This run uses the ASAP7 PDK with modified .lib files. The gates' delay, capacitance and power values were changed, so the results differ from those of the original ASAP7. The other PDK files (.lef, .gds, wire RC) are unchanged.

===== src/rtl/led_pattern_gen.sv =====
// led_pattern_gen: multi-channel LED pattern generator (OFF/ON/BLINK/BURST) driven by a shared tick prescaler
//   clk, rst                 : clock, synchronous active-high reset
//   cfg_valid/cfg_ready      : config handshake; cfg_chan/cfg_mode/cfg_half/cfg_count carry the request
//   cfg_err                  : 1-cycle pulse when cfg_chan names a nonexistent channel
//   leds                     : LED drive, 1 = lit
//   burst_done               : 1-cycle pulse per channel when its burst finishes
module led_pattern_gen #(
  parameter int CLK_FREQ = 25_000_000,
  parameter int TICK_HZ = 1_000,
  parameter int NUM_LEDS = 8,
  parameter int PER_W = 16,
  parameter logic [NUM_LEDS-1:0] RESET_BLINK_MASK = 'h01,
  parameter int RESET_HALF = 500,
  localparam int CW = NUM_LEDS > 1 ? $clog2(NUM_LEDS) : 1
) (
  input  logic                clk,
  input  logic                rst,
  input  logic                cfg_valid,
  output logic                cfg_ready,
  input  logic [CW-1:0]       cfg_chan,
  input  logic [1:0]          cfg_mode,
  input  logic [PER_W-1:0]    cfg_half,
  input  logic [7:0]          cfg_count,
  output logic                cfg_err,
  output logic [NUM_LEDS-1:0] leds,
  output logic [NUM_LEDS-1:0] burst_done
);
  localparam int TICK_DIV = CLK_FREQ / TICK_HZ;
  localparam int PW = $clog2(TICK_DIV);
  localparam logic [PER_W-1:0] ONE = PER_W'(1);
  typedef enum logic [1:0] {M_OFF, M_ON, M_BLINK, M_BURST} mode_e;
  mode_e mode_q [NUM_LEDS];
  mode_e mode_d [NUM_LEDS];
  logic [PER_W-1:0] half_q [NUM_LEDS];
  logic [PER_W-1:0] half_d [NUM_LEDS];
  logic [PER_W-1:0] tcnt_q [NUM_LEDS];
  logic [PER_W-1:0] tcnt_d [NUM_LEDS];
  logic [8:0] rem_q [NUM_LEDS];
  logic [8:0] rem_d [NUM_LEDS];
  logic [NUM_LEDS-1:0] led_q, led_d, done_q, done_d;
  logic [PW-1:0] pcnt_q, pcnt_d;
  logic cfg_ready_q, cfg_err_q, cfg_err_d, tick, hit;
  always_comb begin
    tick = pcnt_q == PW'(TICK_DIV - 1);
    pcnt_d = tick ? '0 : pcnt_q + PW'(1);
    hit = cfg_valid & cfg_ready_q;
    cfg_err_d = hit && 32'(cfg_chan) >= NUM_LEDS;
    for (int i = 0; i < NUM_LEDS; i++) begin
      mode_d[i] = mode_q[i];
      half_d[i] = half_q[i];
      tcnt_d[i] = tcnt_q[i];
      rem_d[i] = rem_q[i];
      led_d[i] = led_q[i];
      done_d[i] = 1'b0;
      // a config hitting this channel overrides any tick in the same cycle
      if (hit && 32'(cfg_chan) == i) begin
        mode_d[i] = mode_e'(cfg_mode);
        half_d[i] = cfg_half;
        tcnt_d[i] = '0;
        rem_d[i] = {cfg_count, 1'b0} - 9'd1;
        led_d[i] = cfg_mode != 2'd0;
        if (cfg_mode == 2'd3 && cfg_count == 8'd0) begin
          mode_d[i] = M_OFF;
          led_d[i] = 1'b0;
          done_d[i] = 1'b1;
        end
      end else if (tick && (mode_q[i] == M_BLINK || mode_q[i] == M_BURST)) begin
        // half of 0 behaves as 1, so the limit is max(half,1)-1
        if (tcnt_q[i] >= ((half_q[i] == '0) ? '0 : half_q[i] - ONE)) begin
          tcnt_d[i] = '0;
          if (mode_q[i] == M_BURST && rem_q[i] == 9'd0) begin
            mode_d[i] = M_OFF;
            led_d[i] = 1'b0;
            done_d[i] = 1'b1;
          end else begin
            led_d[i] = ~led_q[i];
            rem_d[i] = (mode_q[i] == M_BURST) ? rem_q[i] - 9'd1 : rem_q[i];
          end
        end else tcnt_d[i] = tcnt_q[i] + ONE;
      end
    end
  end
  always_ff @(posedge clk) begin
    if (rst) begin
      pcnt_q <= '0;
      cfg_ready_q <= 1'b0;
      cfg_err_q <= 1'b0;
      led_q <= '0;
      done_q <= '0;
      for (int i = 0; i < NUM_LEDS; i++) begin
        mode_q[i] <= RESET_BLINK_MASK[i] ? M_BLINK : M_OFF;
        half_q[i] <= RESET_BLINK_MASK[i] ? PER_W'(RESET_HALF) : '0;
        tcnt_q[i] <= '0;
        rem_q[i] <= '0;
      end
    end else begin
      pcnt_q <= pcnt_d;
      cfg_ready_q <= 1'b1;
      cfg_err_q <= cfg_err_d;
      led_q <= led_d;
      done_q <= done_d;
      mode_q <= mode_d;
      half_q <= half_d;
      tcnt_q <= tcnt_d;
      rem_q <= rem_d;
    end
  end
  assign cfg_ready = cfg_ready_q;
  assign cfg_err = cfg_err_q;
  assign leds = led_q;
  assign burst_done = done_q;
endmodule


===== config.mk =====
export PLATFORM = asap7
export DESIGN_NAME = led_pattern_gen
export DESIGN_NICKNAME = d
export VERILOG_FILES = /design/src/rtl/led_pattern_gen.sv
export SDC_FILE = /design/constraint.sdc
export NUM_CORES = 1
export LEC_CHECK = 0
export BUFFER_PORTS_ARGS = -buffer_cell BUFx4_ASAP7_75t_R
export CAP_MARGIN = 10
export CORE_AREA = 2.5 2.5 30.5 36.2
export CORNER = WC
export CTS_CLUSTER_SIZE = 14
export DETAILED_ROUTE_END_ITERATION = 10
export DIE_AREA = 0 0 33 38.7
export GPL_ROUTABILITY_DRIVEN = 0
export GPL_TIMING_DRIVEN = 0
export HOLD_SLACK_MARGIN = 5.0
export PLACE_DENSITY_LB_ADDON = 0.05
export SLEW_MARGIN = 20
export SYNTH_ARGS = -nofsm -noshare
export SYNTH_HDL_FRONTEND = slang
export SYNTH_SLANG_ARGS = --single-unit
export WC_NLDM_LIB_FILES = /design/modified/asap7sc7p5t_AO_RVT_SS_nldm_211120.lib /design/modified/asap7sc7p5t_INVBUF_RVT_SS_nldm_220122.lib /design/modified/asap7sc7p5t_OA_RVT_SS_nldm_211120.lib /design/modified/asap7sc7p5t_SIMPLE_RVT_SS_nldm_211120.lib /design/modified/asap7sc7p5t_SEQ_RVT_SS_nldm_220123.lib

===== constraint.sdc =====
# times in ps, capacitances in fF
create_clock -name clk -period 1990 [get_ports clk]
set_input_delay 298.5 -clock clk [delete_from_list [all_inputs] [get_ports clk]]
set_output_delay 298.5 -clock clk [all_outputs]
set_load 2 [all_outputs]

===== asap7_excerpts/config.mk =====
# Excerpt of asap7/config.mk
# A value set with ?= is a default, which the design's own settings replace.
export DONT_USE_CELLS          = *x1p*_ASAP7* *xp*_ASAP7*
export DONT_USE_CELLS          += SDF* ICG*
export PLACE_DENSITY ?= 0.60
export MIN_ROUTING_LAYER       ?= M2
export MIN_CLK_ROUTING_LAYER   ?= M4
export MAX_ROUTING_LAYER       ?= M7

===== asap7_excerpts/tech.lef =====
# Excerpt of asap7/lef/asap7_tech_1x_201209.lef
LAYER M2
  TYPE ROUTING ;
  DIRECTION HORIZONTAL ;
  WIDTH 0.018 ;
  PITCH 0.045 0.036 ;
END M2
LAYER M3
  TYPE ROUTING ;
  DIRECTION VERTICAL ;
  PITCH 0.036 ;
  WIDTH 0.018 ;
END M3
LAYER M4
  TYPE ROUTING ;
  DIRECTION HORIZONTAL ;
  PITCH 0.048 ;
  WIDTH 0.024 ;
END M4
LAYER M5
  TYPE ROUTING ;
  DIRECTION VERTICAL ;
  PITCH 0.048 ;
  WIDTH 0.024 ;
END M5
LAYER M6
  TYPE ROUTING ;
  DIRECTION HORIZONTAL ;
  PITCH 0.064 ;
  WIDTH 0.032 ;
END M6
LAYER M7
  TYPE ROUTING ;
  DIRECTION VERTICAL ;
  PITCH 0.064 ;
  WIDTH 0.032 ;
  TYPE ROUTING ;
  DIRECTION VERTICAL ;
END M7
# Excerpt of asap7/lef/asap7sc7p5t_28_R_1x_220121a.lef
SITE asap7sc7p5t
  CLASS CORE ;
  SIZE 0.054 BY 0.270 ;
END asap7sc7p5t

===== asap7_excerpts/setRC.tcl =====
# Excerpt of asap7/setRC.tcl
# Resistance in kohm and capacitance in fF, per um of wire. Final timing uses extracted values instead.
set_layer_rc -layer M2 -resistance 4.62311E-02 -capacitance 1.84542E-01
set_layer_rc -layer M3 -resistance 3.63251E-02 -capacitance 1.53955E-01
set_layer_rc -layer M4 -resistance 2.03083E-02 -capacitance 1.89434E-01
set_layer_rc -layer M5 -resistance 1.93005E-02 -capacitance 1.71593E-01
set_layer_rc -layer M6 -resistance 1.18619E-02 -capacitance 1.76146E-01
set_layer_rc -layer M7 -resistance 1.25311E-02 -capacitance 1.47030E-01
set_wire_rc -signal -resistance 3.23151E-02 -capacitance 1.73323E-01
set_wire_rc -clock -resistance 5.13971E-02 -capacitance 1.44549E-01

===== asap7_excerpts/modified/cells.lib =====
/* modified .lib: these are not the original PDK's values */
/* Excerpt of the modified library that the flow read. It holds, for a selection of cell families,
   the type with the most total area after synthesis (run 1). Some cells of the worst setup path
   after layout (run 1) are included. Some of that path's arcs have their delay table, with only the
   index points near the path's slews and loads. Where several tables fit an arc's edges, the
   slowest sets its delay; tables that set no delay on this path are left out. Further tables are
   examples, with their first few index points only. Units and nominal conditions, the same in each
   file, are given once. Other cells, attributes and tables are omitted. */
/* /design/modified/asap7sc7p5t_AO_RVT_SS_nldm_211120.lib (modified) */
library (asap7sc7p5t_AO_RVT_SS_nldm_211120) {
  delay_model : table_lookup;
  capacitive_load_unit (1,ff);
  leakage_power_unit : "1pW";
  time_unit : "1ps";
  voltage_unit : "1V";
  input_threshold_pct_fall : 50;
  input_threshold_pct_rise : 50;
  nom_voltage : 0.63;
  output_threshold_pct_fall : 50;
  output_threshold_pct_rise : 50;
  slew_lower_threshold_pct_fall : 10;
  slew_lower_threshold_pct_rise : 10;
  slew_upper_threshold_pct_fall : 90;
  slew_upper_threshold_pct_rise : 90;
  lu_table_template (delay_template_7x7_x1) {
    variable_1 : input_net_transition;
    variable_2 : total_output_net_capacitance;
  }
  cell (AO21x1_ASAP7_75t_R) {
    area : 0.08748;
    leakage_power () {
      value : 1116.9;
    }
    pin (Y) {
      direction : output;
      function : "(A1 * A2) + (B)";
      timing () {
        related_pin : "A1";
        timing_sense : positive_unate;
        timing_type : combinational;
        cell_rise (delay_template_7x7_x1) {
          index_1 ("5, 10");
          index_2 ("0.72, 1.44, 2.88");
          values ( \
            "30.663, 37.1879, 49.2093", \
            "32.2321, 38.7609, 50.7805" \
          );
        }
      }
    }
    pin (A1) {
      direction : input;
      capacitance : 0.42704;
    }
    pin (A2) {
      direction : input;
      capacitance : 0.438449;
    }
    pin (B) {
      direction : input;
      capacitance : 0.439187;
    }
  }
}
/* /design/modified/asap7sc7p5t_INVBUF_RVT_SS_nldm_220122.lib (modified) */
library (asap7sc7p5t_INVBUF_RVT_SS_nldm_211120) {
  lu_table_template (delay_template_7x7_x1) {
    variable_1 : input_net_transition;
    variable_2 : total_output_net_capacitance;
  }
  power_lut_template (power_template_7x7_x1) {
    variable_1 : input_transition_time;
    variable_2 : total_output_net_capacitance;
  }
  cell (BUFx2_ASAP7_75t_R) {
    area : 0.0729;
    leakage_power () {
      value : 1414.43;
    }
    pin (Y) {
      direction : output;
      function : "A";
      internal_power () {
        related_pin : "A";
        rise_power (power_template_7x7_x1) {
          index_1 ("5, 10");
          index_2 ("1.44, 2.88, 5.76");
          values ( \
            "0.0999618, 0.104515, 0.108078", \
            "0.0985799, 0.10298, 0.106581" \
          );
        }
      }
    }
    pin (A) {
      direction : input;
      capacitance : 0.511565;
    }
  }
  cell (BUFx3_ASAP7_75t_R) {
    area : 0.08748;
    pin (Y) {
      direction : output;
      function : "A";
      timing () {
        related_pin : "A";
        timing_sense : positive_unate;
        timing_type : combinational;
        cell_fall (delay_template_7x7_x1) {
          index_1 ("80, 160, 320");
          index_2 ("11.52, 23.04");
          values ( \
            "114.015, 146.006", \
            "139.435, 171.914", \
            "172.659, 205.627" \
          );
        }
      }
    }
    pin (A) {
      direction : input;
      capacitance : 0.593584;
    }
  }
  cell (INVx1_ASAP7_75t_R) {
    area : 0.04374;
    leakage_power () {
      value : 339.436;
    }
    pin (Y) {
      direction : output;
      function : "!A";
      timing () {
        related_pin : "A";
        timing_sense : negative_unate;
        timing_type : combinational;
        cell_rise (delay_template_7x7_x1) {
          index_1 ("5, 10");
          index_2 ("0.72, 1.44, 2.88");
          values ( \
            "17.2887, 25.4445, 41.5489", \
            "20.3676, 28.5797, 44.7025" \
          );
        }
      }
    }
    pin (A) {
      direction : input;
      capacitance : 0.520889;
    }
  }
}
/* /design/modified/asap7sc7p5t_OA_RVT_SS_nldm_211120.lib (modified) */
library (asap7sc7p5t_OA_RVT_SS_nldm_211120) {
  lu_table_template (delay_template_7x7_x1) {
    variable_1 : input_net_transition;
    variable_2 : total_output_net_capacitance;
  }
  cell (OA211x2_ASAP7_75t_R) {
    area : 0.11664;
    leakage_power () {
      value : 965.23;
    }
    pin (Y) {
      direction : output;
      function : "(A1 * B * C) + (A2 * B * C)";
      timing () {
        related_pin : "A1";
        timing_sense : positive_unate;
        timing_type : combinational;
        cell_rise (delay_template_7x7_x1) {
          index_1 ("5, 10");
          index_2 ("1.44, 2.88, 5.76");
          values ( \
            "40.8606, 47.9071, 59.7023", \
            "42.3591, 49.3883, 61.1978" \
          );
        }
      }
    }
    pin (A1) {
      direction : input;
      capacitance : 0.38464;
    }
    pin (A2) {
      direction : input;
      capacitance : 0.409193;
    }
    pin (B) {
      direction : input;
      capacitance : 0.310201;
    }
    pin (C) {
      direction : input;
      capacitance : 0.318883;
    }
  }
}
/* /design/modified/asap7sc7p5t_SIMPLE_RVT_SS_nldm_211120.lib (modified) */
library (asap7sc7p5t_SIMPLE_RVT_SS_nldm_211120) {
  lu_table_template (delay_template_7x7_x1) {
    variable_1 : input_net_transition;
    variable_2 : total_output_net_capacitance;
  }
  power_lut_template (power_template_7x7_x1) {
    variable_1 : input_transition_time;
    variable_2 : total_output_net_capacitance;
  }
  cell (AND2x2_ASAP7_75t_R) {
    area : 0.08748;
    pin (Y) {
      direction : output;
      function : "(A * B)";
      timing () {
        related_pin : "B";
        timing_sense : positive_unate;
        timing_type : combinational;
        cell_rise (delay_template_7x7_x1) {
          index_1 ("10, 20, 40, 80");
          index_2 ("1.44, 2.88, 5.76");
          values ( \
            "54.5416, 64.9967, 83.3603", \
            "60.4668, 70.8932, 89.321", \
            "72.0443, 82.4281, 100.815", \
            "88.9982, 99.6886, 118.429" \
          );
        }
      }
    }
    pin (A) {
      direction : input;
      capacitance : 0.317722;
    }
    pin (B) {
      direction : input;
      capacitance : 0.348175;
    }
  }
  cell (AND3x1_ASAP7_75t_R) {
    area : 0.08748;
    leakage_power () {
      value : 784.056;
    }
    pin (Y) {
      direction : output;
      function : "(A * B * C)";
    }
    pin (A) {
      direction : input;
      capacitance : 0.389554;
    }
    pin (B) {
      direction : input;
      capacitance : 0.362904;
    }
    pin (C) {
      direction : input;
      capacitance : 0.362344;
    }
  }
  cell (MAJx2_ASAP7_75t_R) {
    area : 0.13122;
    leakage_power () {
      value : 1130.07;
    }
    pin (Y) {
      direction : output;
      function : "(A * B) + (A * C) + (B * C)";
      timing () {
        related_pin : "A";
        timing_sense : positive_unate;
        timing_type : combinational;
        cell_rise (delay_template_7x7_x1) {
          index_1 ("5, 10");
          index_2 ("1.44, 2.88");
          values ( \
            "45.0282, 53.3913", \
            "47.1943, 55.5341" \
          );
        }
      }
    }
    pin (A) {
      direction : input;
      capacitance : 0.500292;
    }
    pin (B) {
      direction : input;
      capacitance : 0.941607;
    }
    pin (C) {
      direction : input;
      capacitance : 0.794359;
    }
  }
  cell (NAND2x1_ASAP7_75t_R) {
    area : 0.08748;
    leakage_power () {
      value : 601.741;
    }
    pin (Y) {
      direction : output;
      function : "(!A) + (!B)";
      timing () {
        related_pin : "A";
        timing_sense : negative_unate;
        timing_type : combinational;
        cell_rise (delay_template_7x7_x1) {
          index_1 ("5, 10, 20");
          index_2 ("0.72, 1.44");
          values ( \
            "16.1529, 21.2748", \
            "17.9272, 23.0931", \
            "21.7448, 26.8793" \
          );
        }
      }
      internal_power () {
        related_pin : "B";
        rise_power (power_template_7x7_x1) {
          index_1 ("5, 10, 20");
          index_2 ("0.72, 1.44, 2.88");
          values ( \
            "0.103739, 0.106984, 0.109344", \
            "0.0994783, 0.103541, 0.106355", \
            "0.0961698, 0.0983614, 0.102464" \
          );
        }
      }
    }
    pin (A) {
      direction : input;
      capacitance : 0.795413;
    }
    pin (B) {
      direction : input;
      capacitance : 0.795022;
    }
  }
  cell (NOR2x1_ASAP7_75t_R) {
    area : 0.08748;
    leakage_power () {
      value : 892.67;
    }
    pin (Y) {
      direction : output;
      function : "(!A * !B)";
      timing () {
        related_pin : "A";
        timing_sense : negative_unate;
        timing_type : combinational;
        cell_rise (delay_template_7x7_x1) {
          index_1 ("5, 10, 20");
          index_2 ("0.72, 1.44");
          values ( \
            "26.216, 34.9582", \
            "29.2844, 38.0914", \
            "34.5961, 43.469" \
          );
        }
      }
    }
    pin (A) {
      direction : input;
      capacitance : 0.911999;
    }
    pin (B) {
      direction : input;
      capacitance : 0.926984;
    }
  }
  cell (OR2x2_ASAP7_75t_R) {
    area : 0.08748;
    leakage_power () {
      value : 1031.17;
    }
    pin (Y) {
      direction : output;
      function : "(A) + (B)";
    }
    pin (A) {
      direction : input;
      capacitance : 0.321663;
    }
    pin (B) {
      direction : input;
      capacitance : 0.331038;
    }
  }
  cell (OR3x1_ASAP7_75t_R) {
    area : 0.08748;
    pin (Y) {
      direction : output;
      function : "(A) + (B) + (C)";
      timing () {
        related_pin : "A";
        timing_sense : positive_unate;
        timing_type : combinational;
        cell_fall (delay_template_7x7_x1) {
          index_1 ("80, 160");
          index_2 ("1.44, 2.88, 5.76");
          values ( \
            "117.378, 134.269, 162.955", \
            "141.282, 158.649, 188.089" \
          );
        }
      }
    }
    pin (A) {
      direction : input;
      capacitance : 0.373442;
    }
    pin (B) {
      direction : input;
      capacitance : 0.347414;
    }
    pin (C) {
      direction : input;
      capacitance : 0.347768;
    }
  }
  cell (TIELOx1_ASAP7_75t_R) {
    area : 0.04374;
    leakage_power () {
      value : 1.14404;
    }
    pin (L) {
      direction : output;
      function : "0";
    }
  }
  cell (XNOR2x2_ASAP7_75t_R) {
    area : 0.16038;
    leakage_power () {
      value : 1902.38;
    }
    pin (Y) {
      direction : output;
      function : "(A * B) + (!A * !B)";
    }
    pin (A) {
      direction : input;
      capacitance : 0.739797;
    }
    pin (B) {
      direction : input;
      capacitance : 0.704209;
    }
  }
  cell (XOR2x2_ASAP7_75t_R) {
    area : 0.16038;
    pin (Y) {
      direction : output;
      function : "(A * !B) + (!A * B)";
      timing () {
        related_pin : "B";
        timing_sense : negative_unate;
        timing_type : combinational;
        when : "A";
        cell_rise (delay_template_7x7_x1) {
          index_1 ("20, 40, 80");
          index_2 ("1.44, 2.88");
          values ( \
            "90.063, 100.174", \
            "101.287, 111.371", \
            "118.026, 128.084" \
          );
        }
      }
    }
    pin (A) {
      direction : input;
      capacitance : 0.694749;
    }
    pin (B) {
      direction : input;
      capacitance : 0.738948;
    }
  }
}
/* /design/modified/asap7sc7p5t_SEQ_RVT_SS_nldm_220123.lib (modified) */
library (asap7sc7p5t_SEQ_RVT_SS_nldm_220123) {
  lu_table_template (delay_template_7x7) {
    variable_1 : input_net_transition;
    variable_2 : total_output_net_capacitance;
  }
  power_lut_template (passive_power_template_7x1) {
    variable_1 : input_transition_time;
  }
  cell (DFFHQNx1_ASAP7_75t_R) {
    area : 0.2916;
    leakage_power () {
      value : 1763.01;
    }
    pin (QN) {
      direction : output;
      function : "IQN";
      timing () {
        related_pin : "CLK";
        timing_sense : non_unate;
        timing_type : rising_edge;
        cell_fall (delay_template_7x7) {
          index_1 ("20, 40, 80");
          index_2 ("1.44, 2.88, 5.76");
          values ( \
            "133.113, 154.174, 184.849", \
            "144.105, 165.172, 195.852", \
            "161.221, 182.278, 212.955" \
          );
        }
      }
    }
    pin (CLK) {
      direction : input;
      capacitance : 0.299247;
      internal_power () {
        when : "(!D * !QN)";
        fall_power (passive_power_template_7x1) {
          index_1 ("5, 10, 20");
          values ( \
            "0.455815, 0.453691, 0.449553" \
          );
        }
      }
    }
    pin (D) {
      direction : input;
      capacitance : 0.351566;
    }
    ff (IQN,IQNN) {
      clocked_on : "CLK";
      next_state : "!D";
    }
  }
}

(results with the modified .lib)
## After elaboration in Yosys (flattened, before gate mapping)

Cells that the tools add are included.

- $add $sub $neg: 26
- $mul: 0
- Divide/modulo/power cells: 0
- Order comparisons: 8
- Eq/ne operators: 33
- Shift operators: 0
- Muxes and demuxes: 156
- Bitwise gates (word level): 9
- Reductions and logical operators: 117

Operators with widths:

| operator | count |
|---|---|
| 2-to-1 mux 9 bit | 40 |
| 2-to-1 mux 16 bit | 16 |
| adder 16 x 1 -> 16 bit, second input constant | 8 |
| greater-or-equal comparator 16 bit | 8 |
| zero test 16 bit | 8 |
| subtractor 16 x 1 -> 16 bit, second input constant | 8 |
| subtractor 9 x 1 -> 9 bit, second input constant | 9 |
| zero test 9 bit | 8 |
| 2-to-1 mux 1 bit | 67 |
| 2-to-1 mux 2 bit | 33 |
| nonzero test 2 bit | 33 |
| == test 2 bit, second input constant | 17 |
| AND reduction 4 bit | 8 |
| logical AND 1 bit | 25 |
| AND reduction 3 bit | 8 |
| OR reduction 2 bit | 9 |
| != test 2 bit, second input constant | 8 |
| AND reduction 2 bit | 8 |
| adder 15 x 1 -> 15 bit, second input constant | 1 |
| == test 15 bit, second input constant | 1 |
| == test 3 bit, second input constant | 4 |
| zero test 8 bit | 1 |
| logical OR 1 bit | 8 |
| inverter 1 bit | 8 |
| 4 further kinds | 5 |

- Bits in registers: 376
- Latch bits: 0
- Bits in writable memories: 0
- ROM bits: 0
- Input bits: 32
- Output and inout port bits: 18
- Memories: 0

## Logic depth before layout (Yosys ltp)

Gate-level depths: netlist (run 1).

- Depth in word-level cells: 6
- Depth in mapped cells: 15
- Depth with buffers taken out: 12

## Least setup slack after synthesis (run 1)

No wires, ideal clock.

- Path type: register to register
- From: reg pcnt_q[9]
- To: reg tcnt_q[127] (netlist name)
- Setup time: 48.3 ps
- Arrival time: 1444.6 ps
- Slack: 497.1 ps
- Stages on the path, launching flop included: 14
- Buffers on the path: 1
- Clock period less this slack: 1492.9 ps
- Path through: DFFHQNx1 -> INVx1 -> OR4x1 -> OR4x1 -> BUFx3 -> OR3x1 -> OR2x2 -> OR3x1 -> OR5x1 -> OR4x1 -> OR3x1 -> OR3x1 -> XOR2x2 -> AND2x2

- Longest elaborated chain between the ends: 2

RTL lines:

| item | line | text |
|---|---|---|
| start, declared | 41 | `logic [PW-1:0] pcnt_q, pcnt_d;` |
| start signal, assigned | 97 | `pcnt_q <= pcnt_d;` |
| == test 15 bit | 44 | `tick = pcnt_q == PW'(TICK_DIV - 1);` |
| logical AND 1 bit | 67 | `end else if (tick && (mode_q[i] == M_BLINK \|\| mode_q[i] == M_BURST)) begin` |
| end signal, assigned | 104 | `tcnt_q <= tcnt_d;` |
| end, declared | 36 | `logic [PER_W-1:0] tcnt_q [NUM_LEDS];` |

No other way between the ends.
A chain may end at the register's enable or synchronous reset.

## Worst setup path after layout (run 1)

- From: reg pcnt_q[0]
- To: reg tcnt_q[127] (netlist name)

The elaborated chain is that of the path after synthesis.

## Use of the excerpt's cells after synthesis (run 1)

Cells by type:

| cell | count | total area (µm²) |
|---|---|---|
| DFFHQNx1 | 376 | 109.642 |
| BUFx2 | 409 | 29.816 |
| NAND2x1 | 266 | 23.270 |
| OA211x2 | 182 | 21.228 |
| AND3x1 | 238 | 20.820 |
| XNOR2x2 | 103 | 16.519 |
| OR2x2 | 163 | 14.259 |
| AND2x2 | 158 | 13.822 |
| OR3x1 | 140 | 12.247 |
| AO21x1 | 136 | 11.897 |
| NOR2x1 | 106 | 9.273 |
| INVx1 | 205 | 8.967 |
| XOR2x2 | 29 | 4.651 |
| MAJx2 | 14 | 1.837 |
| BUFx3 | 1 | 0.087 |
| TIELOx1 | 1 | 0.044 |
| types not in the excerpt (25) | 587 | 73.279 |
| total | 3114 | 371.659 |

## Cell delays on the worst setup path of the routed design (run 1)

Loads are pin plus wire capacitance. Wire resistance can move a delay away from a plain table lookup.

- Path type: register to register
- Launch clock arrival: 268.4 ps

Arc by arc:

| cell | timing arc | edges | input wire delay (ps) | slew at the input (ps) | fanout | load capacitance (fF) | cell delay (ps) | output arrival (ps) |
|---|---|---|---|---|---|---|---|---|
| DFFHQNx1 | CLK -> QN | rise -> fall | 0.0 | 35.2 | 4 | 2.78 | 161.0 | 429.4 |
| OR3x1 | A -> Y | fall -> fall | 0.2 | 87.2 | 6 | 4.26 | 149.7 | 579.2 |
| OR4x1 | B -> Y | fall -> fall | 1.3 | 104.7 | 3 | 8.56 | 216.7 | 797.3 |
| BUFx3 | A -> Y | fall -> fall | 5.1 | 195.5 | 10 | 14.88 | 153.9 | 956.3 |
| OR3x1 | C -> Y | fall -> fall | 2.7 | 109.6 | 3 | 1.79 | 122.7 | 1081.7 |
| OR2x2 | B -> Y | fall -> fall | 0.1 | 58.7 | 3 | 1.76 | 93.0 | 1174.7 |
| OR3x1 | C -> Y | fall -> fall | 0.1 | 39.8 | 4 | 2.44 | 112.9 | 1287.7 |
| OR5x1 | E -> Y | fall -> fall | 0.2 | 69.9 | 3 | 2.16 | 170.7 | 1458.6 |
| OR4x1 | D -> Y | fall -> fall | 0.2 | 80.4 | 4 | 2.30 | 147.8 | 1606.5 |
| OR3x1 | C -> Y | fall -> fall | 0.2 | 75.4 | 4 | 2.46 | 123.1 | 1729.9 |
| OR3x1 | C -> Y | fall -> fall | 0.3 | 70.9 | 2 | 1.31 | 108.2 | 1838.5 |
| XOR2x2 | B -> Y | fall -> rise | 0.1 | 48.5 | 1 | 0.42 | 97.7 | 1936.3 |
| AND2x2 | B -> Y | rise -> rise | 0.0 | 24.0 | 1 | 0.43 | 55.5 | 1991.8 |

- Arrival time: 1991.8 ps
- Required time: 2219.8 ps
- Slack: 228.0 ps

(results with the modified .lib)
==> results of run 1 <==
-- registers in the layout, indices dropped and copies added (netlist names) --
name        flops
leds            8
pcnt_q         15
tcnt_q        128
rem_q          72
mode_q         16
burst_done      8
half_q        128
cfg_ready       1
-- cell families (layout without fill, tap and decap cells) --
kind of cell | count (synthesis) | in the layout
fa+ha+maj | 14 | 14
flops | 376 | 376
simple gates | 1321 | 1321
other cells | 1 | 1
compound gates | 655 | 655
xor+xnor | 132 | 132
buf+inv | 615 | 694
-- routing by layer --
metal	track usage	wire length (um)	vias up
M6	0	0	0
M4	0.0162	652	120
M5	0.0120	163	0
M1	-	-	10900
M2	0.198	3840	15700
M3	0.194	4990	1162
M7	0	0	-
-- cell usage after synthesis, types with 54 or more instances --
cell / n / area [um2]
AND3x1: 238 / 20.8
AND2x2: 158 / 13.8
OA211x2: 182 / 21.2
OA21x2: 79 / 8.06
OR4x1: 54 / 5.51
OAI21x1: 58 / 6.77
AND4x1: 98 / 10.0
XNOR2x2: 103 / 16.5
OR3x1: 140 / 12.2
OR2x2: 163 / 14.3
BUFx2: 409 / 29.8
NOR2x1: 106 / 9.27
NAND2x1: 266 / 23.3
INVx1: 205 / 8.97
AO21x1: 136 / 11.9
DFFHQNx1: 376 / 110
-- per-stage QoR --
stage	power (mW)	utilization	worst slack (ps)	cells
2_1_floorplan	0.245	-	497	3114
3_3_place_gp	0.257	0.412	248	3472
3_5_place_dp	0.258	0.412	233	3472
4_1_cts	0.369	0.423	224	3504
5_1_grt	0.379	0.423	177	3504
6_report	0.366	0.423	228	3504
-- worst register-to-register path, stage by stage (launching register included) --
cell and delay, ps:
DFFHQNx1 161, OR3x1 150, OR4x1 218, BUFx3 159, OR3x1 125, OR2x2 93, OR3x1 113, OR5x1 171
OR4x1 148, OR3x1 123, OR3x1 109, XOR2x2 98, AND2x2 56
-- report_power, final --
| group | internal, mW | switching, mW |
|---|---|---|
| clock | 0.0609 | 0.0546 |
| sequential | 0.180 | 0.00244 |
| combinational | 0.0319 | 0.0331 |
-- final timing paths --
path                     from           to  slack [ps]
setup / recovery    pcnt_q[0]  tcnt_q[127]         228
hold / removal    cfg_mode[0]   mode_q[14]         156
setup reg to reg    pcnt_q[0]  tcnt_q[127]         228
hold reg to reg     rem_q[62]    rem_q[62]         157
-- layout make-up --
| class | count | area share |
|---|---|---|
| Buffer | 410 | 0.0757 |
| Clock buffer | 32 | 0.0243 |
| Inverter | 205 | 0.0227 |
| Multi-Input combinational cell | 2122 | 0.565 |
| Sequential cell | 376 | 0.277 |
| Tap cell | 311 | 0.0230 |
| Tie cell | 1 | 0.000111 |
| Timing Repair Buffer | 47 | 0.0121 |
==> key figures, run 1 <==
Finish
  • Layout cell share with drive strength beyond 1: 0.396
  • Register area: 110 um2
  • Ant diodes: 0
  • Fill cells: 4766
  • Design Area, Final: 395 um2
  • Commonest non-fill, non-tap cells in the layout: BUFx2 (409), DFFHQNx1 (376), NAND2x1 (266)
  • Final net count: 3225
  • Area Growth Syn to Fin: 6.31%
  • Commonest non-fill, non-tap cell in the layout: BUFx2
  • Multi-input logic area: 223 um2

Synth
  • Seq/Total Area, Yosys: 0.295
  • Compound-Gate Fraction of Synth Area: 0.210
  • Syn Nets: 3146
  • Post-synthesis xor/xnor area fraction: 0.0570
  • Largest family of logic cells by synthesized area: simple AND/OR/NAND/NOR gates
  • Post-synthesis adder-cell area fraction: 0.00494
  • Synth Warn #: 1
  • Synth Flop Type: DFFHQNx1
  • Synth unique cells: 41
  • Post-Synthesis Cells: 3114
  • Flops & latches, synth: 376
  • Mapped Avg Cell Area: 0.119 um2
  • Ys async rst share: 0
  • Simple-gate share of the synthesized area: 0.328
  • Cell Area, Synth: 372 um2

CTS
  • Worst-Skew Late Latency: 272 ps
  • CTS tree: built
  • Sink Count: 376
  • Clk root buf: BUFx8
  • H-tree depth: 1
  • Resized cells post-CTS: 0
  • Reg clk slew, reported paths: 35 ps
  • Clock buffer depth: 3
  • # Post-CTS Setup Buffers: 0
  • TritonCTS Buffers: 30
  • Hold Buf Count CTS: 0

Timing
  • Fin Setup TNS: 0 ps
  • Worst slew pin tran: 245 ps
  • Max_slew headroom: 0.235
  • FMAX: 0.568 GHz
  • Hold Vio Cnt, Final: 0
  • RSZ-0062 raised after global routing: no
  • Final setup vio count: 0
  • Clk_skew: 28.9 ps
  • Slew Limit Fails: 0
  • Worst hold slack: 156 ps
  • Period minus WS final: 1762 ps
  • Tcrit/Tclk final: 0.885

Critical path
  • Crit-path cells: OR3x1, OR4x1, BUFx3, OR3x1, OR2x2, OR3x1, OR5x1, OR4x1, OR3x1, OR3x1, XOR2x2, AND2x2
  • Worst path required time: 2220 ps
  • FF-to-FF path depth: 12
  • CP endpoint kind: register
  • Max incr delay on CP: 217 ps
  • Critical Path AT: 1992 ps
  • Most frequent CP cell: OR3x1
  • Worst path bufs/invs: 1
  • CP Class: register to register
  • CP max stage cell: OR4x1
  • Critical Path Stages: 12
  • Critical path peak fanout: 10
  • CP Launch Type: register
  • CP delay by family, top: simple AND/OR/NAND/NOR gates

Floorplan
  • Rows: 124
  • Die height: 38.7 um
  • IO Count: 50
  • Die footprint: 1280 um2
  • Initial core utilization: 0.398
  • Core Area: 935 um2
  • Die width: 33 um

Placed design
  • Count of input and output buffers: 47
  • Placed cell area: 386 um2
  • Hpwl dp: 6920 um

Global route
  • Largest net degree at the start of global routing: 15
  • GRT Total Usage: 0.0878
  • Vias in the first global route: 25100
  • First-pass GRT wire length: 14200 um
  • GRT overflow: 0

Drt
  • DR vias/cell: 7.95
  • 1st-iter DRT viols: 605
  • Remaining DRCs: 0
  • Drt total wl: 9650 um
  • Post-DRT Antenna Nets: 0
  • Drt first pass iters: 4
  • Routed vias: 27900
  • Drt wl/cell: 2.75 um

Power and ir drop
  • Power Density: 927 nW/um2
  • Peak VDD IR: 0.801 mV
  • Static leakage: 3470 nW

Job
  • Number of max-cap violations: 0

Min path
  • Hold Crit Class: input port to register
  • WHS Path Cells: 3

Outcome
  • Status: finished, final reports clean
Power figures use the tool's default switching activity.
==> run 2, diff against run 1 <==
--- a/config.mk
+++ b/config.mk
@@ -7,11 +7,11 @@
 export LEC_CHECK = 0
 export BUFFER_PORTS_ARGS = -buffer_cell BUFx4_ASAP7_75t_R
 export CAP_MARGIN = 10
-export CORE_AREA = 2.5 2.5 30.5 36.2
+export CORE_AREA = 2.5 2.5 29.9 36.9
 export CORNER = WC
 export CTS_CLUSTER_SIZE = 14
 export DETAILED_ROUTE_END_ITERATION = 10
-export DIE_AREA = 0 0 33 38.7
+export DIE_AREA = 0 0 32.4 39.4
 export GPL_ROUTABILITY_DRIVEN = 0
 export GPL_TIMING_DRIVEN = 0
 export HOLD_SLACK_MARGIN = 5.0
(results with the modified .lib)
==> run 2 against run 1 <==
  * Register-to-register slack better by 62 ps
  * Global-route usage is 0.22 points lower
  * Utilization increased by 0.25 points
  * Clock skew shrank 0.18 ps
  * Combinational power hardly changed
  * Worst hold slack lost 4.9 ps
  * Critical endpoint unchanged
==> key figures, run 2 (synthesized netlist as in run 1, its figures left out) <==
Power and ir drop
  • Sequential share of power: 0.499 (about the same)
  • Static leakage: 3470 nW (unchanged)
  • Clock network fraction of total power: 0.316 (about the same)
  • Tot Pwr: 0.367 mW (+0.11%)
  • Peak VDD IR: 0.733 mV (-8.5%)
  • Switch Pwr: 0.0903 mW (+0.31%)
  • Cell Int Power: 0.273 mW (about the same)
  • Power Density: 928 nW/um2 (about the same)
  • Sw frac: 0.246 (+0.000492)
  • Comb pwr share: 0.185 (about the same)

Placed design
  • Count of input and output buffers: 47 (unchanged)
  • Hpwl dp: 6910 um (-0.11%)
  • Pre-CTS WS: 280 ps (+47.1 ps)
  • Placed cell area: 386 um2 (about the same)

CTS
  • Resized cells post-CTS: 0 (unchanged)
  • # Post-CTS Setup Buffers: 0 (unchanged)
  • Worst-Skew Late Latency: 276 ps (+4 ps)
  • H-tree depth: 1 (unchanged)
  • Hold Buf Count CTS: 0 (unchanged)
  • Clock buffer depth: 3 (unchanged)
  • Sink Count: 376 (unchanged)
  • CTS tree: built
  • TritonCTS Buffers: 30 (unchanged)
  • Clk root buf: BUFx8
  • Reg clk slew, reported paths: 35 ps (about the same)

Timing
  • Setup WS post-layout: 290 ps (+62.2 ps)
  • FMAX: 0.588 GHz (+3.7%)
  • Clk_skew: 28.7 ps (-0.176 ps)
  • Worst slew pin tran: 207 ps (-37.5 ps)
  • Fin Setup TNS: 0 ps (unchanged)
  • Slew Limit Fails: 0 (unchanged)
  • Tcrit/Tclk final: 0.854 (-0.0313)
  • Final setup vio count: 0 (unchanged)
  • Max_slew headroom: 0.352 (+0.117)
  • RSZ-0062 raised after global routing: no
  • Period minus WS final: 1700 ps (-62.2 ps)
  • Hold Vio Cnt, Final: 0 (unchanged)

Finish
  • Design Area, Final: 395 um2 (about the same)
  • Commonest non-fill, non-tap cells in the layout: BUFx2 (409), DFFHQNx1 (376), NAND2x1 (266)
  • Final net count: 3225 (unchanged)
  • Layout cell share with drive strength beyond 1: 0.396 (unchanged)
  • Register area: 110 um2 (unchanged)
  • Area Growth Syn to Fin: 6.35% (about the same)
  • Commonest non-fill, non-tap cell in the layout: BUFx2
  • Biggest regs: half_q (128), tcnt_q (128), rem_q (72)
  • Fill cells: 4750 (-0.34%)
  • Multi-input logic area: 223 um2 (unchanged)
  • Ant diodes: 0 (unchanged)

Floorplan
  • Die width: 32.4 um (-1.8%)
  • IO Count: 50 (unchanged)
  • Rows: 126 (+1.6%)
  • Core Area: 930 um2 (-0.55%)
  • Initial core utilization: 0.400 (+0.00220)
  • Die height: 39.4 um (+1.8%)
  • Die footprint: 1280 um2 (about the same)

Global route
  • First-pass GRT wire length: 13900 um (-2.0%)
  • GRT overflow: 0 (unchanged)
  • Vias in the first global route: 25200 (+0.33%)
  • GRT Total Usage: 0.0856 (-0.00216)
  • Largest net degree at the start of global routing: 15 (unchanged)

Drt
  • DR vias/cell: 7.80 (-1.9%)
  • 1st-iter DRT viols: 638 (+5.5%)
  • Routed vias: 27400 (-1.8%)
  • Drt wl/cell: 2.70 um (-2.2%)
  • Post-DRT Antenna Nets: 0 (unchanged)
  • Drt first pass iters: 4 (unchanged)
  • Remaining DRCs: 0 (unchanged)
  • Drt total wl: 9460 um (-2.0%)

Critical path
  • Max incr delay on CP: 183 ps (-34 ps)
  • Worst R2R Start: pcnt_q[0]
  • CP Launch Type: register
  • CP max stage cell: OR4x1
  • Critical Path AT: 1934 ps (-57 ps)
  • CP endpoint kind: register
  • Crit-path cells: OR3x1, OR4x1, BUFx3, OR3x1, OR2x2, OR3x1, OR5x1, OR4x1, OR3x1, OR3x1, XOR2x2, AND2x2
  • Worst path required time: 2225 ps (+5 ps)
  • CP delay by family, top: simple AND/OR/NAND/NOR gates
  • Worst path bufs/invs: 1 (unchanged)
  • R2r endpoint: tcnt_q[127]
  • CP Class: register to register
  • Critical Path Stages: 12 (unchanged)
  • FF-to-FF path depth: 12 (unchanged)
  • Reg-to-reg setup timing slack: 290 ps (+62 ps)
  • Most frequent CP cell: OR3x1
  • Critical path peak fanout: 10 (unchanged)

Min path
  • Hold Crit Class: input port to register
  • WHS Path Cells: 3 (unchanged)
  • Hold EP: mode_q[14]
  • HP Start: cfg_mode[0]

Job
  • Number of max-cap violations: 0 (unchanged)

Outcome
  • Status: finished, final reports clean
-- run 2: area by class of cell --
cell class                      count  share of cell area
Tie cell                            1            0.000111
Inverter                          205              0.0227
Clock buffer                       32              0.0243
Timing Repair Buffer               47              0.0121
Sequential cell                   376               0.277
Tap cell                          316              0.0233
Buffer                            410              0.0757
Multi-Input combinational cell   2122               0.564
-- run 2: how the worst max path moves through the flow --
stage | start | end | slack, ps
after floorplan | pcnt_q[9] | tcnt_q[127] | 497
after global placement | pcnt_q[9] | tcnt_q[127] | 293
after detailed placement | pcnt_q[9] | tcnt_q[127] | 280
after CTS | pcnt_q[9] | tcnt_q[62] | 276
after global routing | pcnt_q[9] | tcnt_q[62] | 229
final | pcnt_q[0] | tcnt_q[127] | 290
-- run 2: metrics by stage --
step / hold WS [ps] / cells / util
4_1_cts: 138 / 3509 / 0.425
5_1_grt: 132 / 3509 / 0.425
6_report: 151 / 3509 / 0.425
3_5_place_dp: 157 / 3477 / 0.415
2_1_floorplan: 149 / 3114 / -
3_3_place_gp: 153 / 3477 / 0.415
-- run 2: power groups by stage --
| stage | Combinational, mW | Clock (mW) | Sequential (mW) |
|---|---|---|---|
| 2_1_floorplan | 0.0551 | 0 | 0.190 |
| 3_3_place_gp | 0.0670 | 0 | 0.190 |
| 3_5_place_dp | 0.0675 | 0 | 0.190 |
| 4_1_cts | 0.0678 | 0.118 | 0.183 |
| 5_1_grt | 0.0710 | 0.124 | 0.183 |
| 6_report | 0.0677 | 0.116 | 0.183 |
-- run 2: routing by layer --
layer / vias up / GRT usage / wire length (um)
M7: - / 0 / 0
M6: 0 / 0 / 0
M5: 2 / 0.0109 / 145
M4: 114 / 0.0153 / 609
M3: 946 / 0.195 / 5060
M2: 15400 / 0.187 / 3650
M1: 10900 / - / -
-- run 2: worst reg2reg max path, stage delays in order (launching register included) --
cell      delay (ps)
DFFHQNx1         161
OR3x1            145
OR4x1            184
BUFx3            136
OR3x1            126
OR2x2             94
OR3x1            113
OR5x1            171
OR4x1            150
OR3x1            121
OR3x1            108
XOR2x2            98
AND2x2            55
==> run 3, diff against run 2 <==
--- a/config.mk
+++ b/config.mk
@@ -7,6 +7,8 @@
 export LEC_CHECK = 0
 export BUFFER_PORTS_ARGS = -buffer_cell BUFx4_ASAP7_75t_R
 export CAP_MARGIN = 10
+export CELL_PAD_IN_SITES_DETAIL_PLACEMENT = 1
+export CELL_PAD_IN_SITES_GLOBAL_PLACEMENT = 2
 export CORE_AREA = 2.5 2.5 29.9 36.9
 export CORNER = WC
 export CTS_CLUSTER_SIZE = 14
@@ -15,6 +17,7 @@
 export GPL_ROUTABILITY_DRIVEN = 0
 export GPL_TIMING_DRIVEN = 0
 export HOLD_SLACK_MARGIN = 5.0
+export MAX_ROUTING_LAYER = M5
 export PLACE_DENSITY_LB_ADDON = 0.05
 export SLEW_MARGIN = 20
 export SYNTH_ARGS = -nofsm -noshare
(results with the modified .lib)
==> run 3 against run 2 <==
  * Register-to-register slack worse by 15 ps
  * Power up 0.12%
  * Combinational power about the same
  * Critical endpoint unchanged
==> key figures, run 3 (synthesized netlist as in run 1, its figures left out) <==
Outcome
  • Status: finished, final reports clean

Finish
  • Commonest non-fill, non-tap cells in the layout: BUFx2 (411), DFFHQNx1 (376), NAND2x1 (266)
  • Area Growth Syn to Fin: 6.37% (about the same)
  • Fill cells: 6014 (+27%)
  • Final net count: 3225 (unchanged)
  • Register area: 110 um2 (unchanged)
  • Ant diodes: 0 (unchanged)
  • Multi-input logic area: 223 um2 (unchanged)
  • Layout cell share with drive strength beyond 1: 0.396 (about the same)
  • Commonest non-fill, non-tap cell in the layout: BUFx2
  • Biggest regs: half_q (128), tcnt_q (128), rem_q (72)

CTS
  • H-tree depth: 1 (unchanged)
  • TritonCTS Buffers: 30 (unchanged)
  • Hold Buf Count CTS: 0 (unchanged)
  • Reg clk slew, reported paths: 34 ps (about the same)
  • Sink Count: 376 (unchanged)
  • Clk root buf: BUFx8
  • Resized cells post-CTS: 0 (unchanged)
  • # Post-CTS Setup Buffers: 0 (unchanged)
  • Worst-Skew Late Latency: 271 ps (-5 ps)
  • Clock buffer depth: 3 (unchanged)
  • CTS tree: built

Drt
  • Drt wl/cell: 2.83 um (+5.1%)
  • 1st-iter DRT viols: 490 (-23%)
  • Remaining DRCs: 0 (unchanged)
  • Drt first pass iters: 4 (unchanged)
  • Drt total wl: 9940 um (+5.1%)
  • Post-DRT Antenna Nets: 0 (unchanged)
  • DR vias/cell: 7.85 (+0.65%)
  • Routed vias: 27500 (+0.68%)

Timing
  • Clk_skew: 27.3 ps (-1.42 ps)
  • Fin Setup TNS: 0 ps (unchanged)
  • Setup WS post-layout: 275 ps (-15.1 ps)
  • Max_slew headroom: 0.309 (-0.0434)
  • Worst hold slack: 156 ps (+4.64 ps)
  • Tcrit/Tclk final: 0.862 (+0.00759)
  • Worst slew pin tran: 221 ps (+13.9 ps)
  • Final setup vio count: 0 (unchanged)
  • Hold Vio Cnt, Final: 0 (unchanged)
  • Slew Limit Fails: 0 (unchanged)
  • Period minus WS final: 1715 ps (+15.1 ps)
  • RSZ-0062 raised after global routing: no
  • FMAX: 0.583 GHz (-0.88%)

Critical path
  • CP endpoint kind: register
  • Critical path peak fanout: 10 (unchanged)
  • CP Class: register to register
  • CP Launch Type: register
  • Worst path required time: 2222 ps (-3 ps)
  • Critical Path AT: 1947 ps (+12 ps)

Floorplan
  • Die footprint: 1280 um2 (unchanged)
  • IO Count: 50 (unchanged)
  • Die width: 32.4 um (unchanged)
  • Core Area: 930 um2 (unchanged)
  • Rows: 126 (unchanged)
  • Die height: 39.4 um (unchanged)
  • Initial core utilization: 0.400 (unchanged)

Job
  • Number of max-cap violations: 0 (unchanged)

Power and ir drop
  • Tot Pwr: 0.367 mW (+0.12%)
  • Power Density: 929 nW/um2 (+0.11%)
  • Static leakage: 3470 nW (about the same)
  • Clock network fraction of total power: 0.316 (about the same)
  • Comb pwr share: 0.185 (about the same)
  • Sw frac: 0.247 (+0.000705)
  • Cell Int Power: 0.273 mW (about the same)
  • Peak VDD IR: 0.873 mV (+19%)
  • Switch Pwr: 0.0907 mW (+0.41%)
  • Sequential share of power: 0.499 (about the same)

Global route
  • Largest net degree at the start of global routing: 15 (unchanged)
  • GRT Total Usage: 0.118 (+0.0321)
  • GRT overflow: 0 (unchanged)
  • Vias in the first global route: 26500 (+5.2%)
  • First-pass GRT wire length: 14800 um (+6.0%)

Placed design
  • Count of input and output buffers: 47 (unchanged)
  • Hpwl dp: 7290 um (+5.5%)
  • Pre-CTS WS: 278 ps (-1.67 ps)

Min path
  • Hold Crit Class: register to register
run 3: cell count changes in the layout (fill, tap and decap cells not counted), sizes merged:
cell | previous run | this run
BUF | 489 | 490
run 3: cell type report:
cell class | instances | share of cell area
tap | 316 | 0.0233
clock buffer | 33 | 0.0244
sequential | 376 | 0.277
tie | 1 | 0.000111
multi-input combinational | 2122 | 0.564
timing repair buffer | 47 | 0.0121
buffer | 410 | 0.0756
inverter | 205 | 0.0227
run 3: stage by stage:
| step | utilization | instances | instance area [um2] |
|---|---|---|---|
| 2_1_floorplan | - | 3114 | 372 |
| 3_3_place_gp | 0.415 | 3477 | 386 |
| 3_5_place_dp | 0.415 | 3477 | 386 |
| 4_1_cts | 0.425 | 3510 | 395 |
| 5_1_grt | 0.425 | 3510 | 395 |
| 6_report | 0.425 | 3510 | 395 |
run 3: metal layers:
metal  vias up  wire [um]  GRT usage  share of wire
M7           -          0          -              0
M6           0          0          -              0
M5           0        176     0.0128          0.018
M4          90        575     0.0151          0.058
M3         813       5310      0.207           0.53
M2       15800       3880      0.197           0.39
M1       10900          -          -              -
run 3: worst max-delay path: stages, from the launching register on:
cell	delay (ps)
DFFHQNx1	149
INVx1	53
OR4x1	124
OR4x1	169
BUFx3	137
OR3x1	125
OR2x2	96
OR3x1	113
OR5x1	168
OR4x1	147
OR3x1	123
OR3x1	110
XOR2x2	99
AND2x2	56
run 3: final timing paths:
path / slack [ps] / end / depth (start not counted) / from
worst max-delay path: 275 / tcnt_q[127] / 13 / pcnt_q[9]
worst min-delay path: 156 / rem_q[50] / 3 / rem_q[50]
worst max register to register: 275 / tcnt_q[127] / 13 / pcnt_q[9]
worst min register to register: 156 / rem_q[50] / 3 / rem_q[50]
run 3: power by group through the flow:
| stage | sequential (mW) | combinational [mW] | clock, mW |
|---|---|---|---|
| after global placement | 0.190 | 0.0672 | 0 |
| after global routing | 0.183 | 0.0715 | 0.125 |
| after detailed placement | 0.190 | 0.0681 | 0 |
| after CTS | 0.183 | 0.0683 | 0.119 |
| final | 0.183 | 0.0680 | 0.116 |
| after floorplan | 0.190 | 0.0551 | 0 |
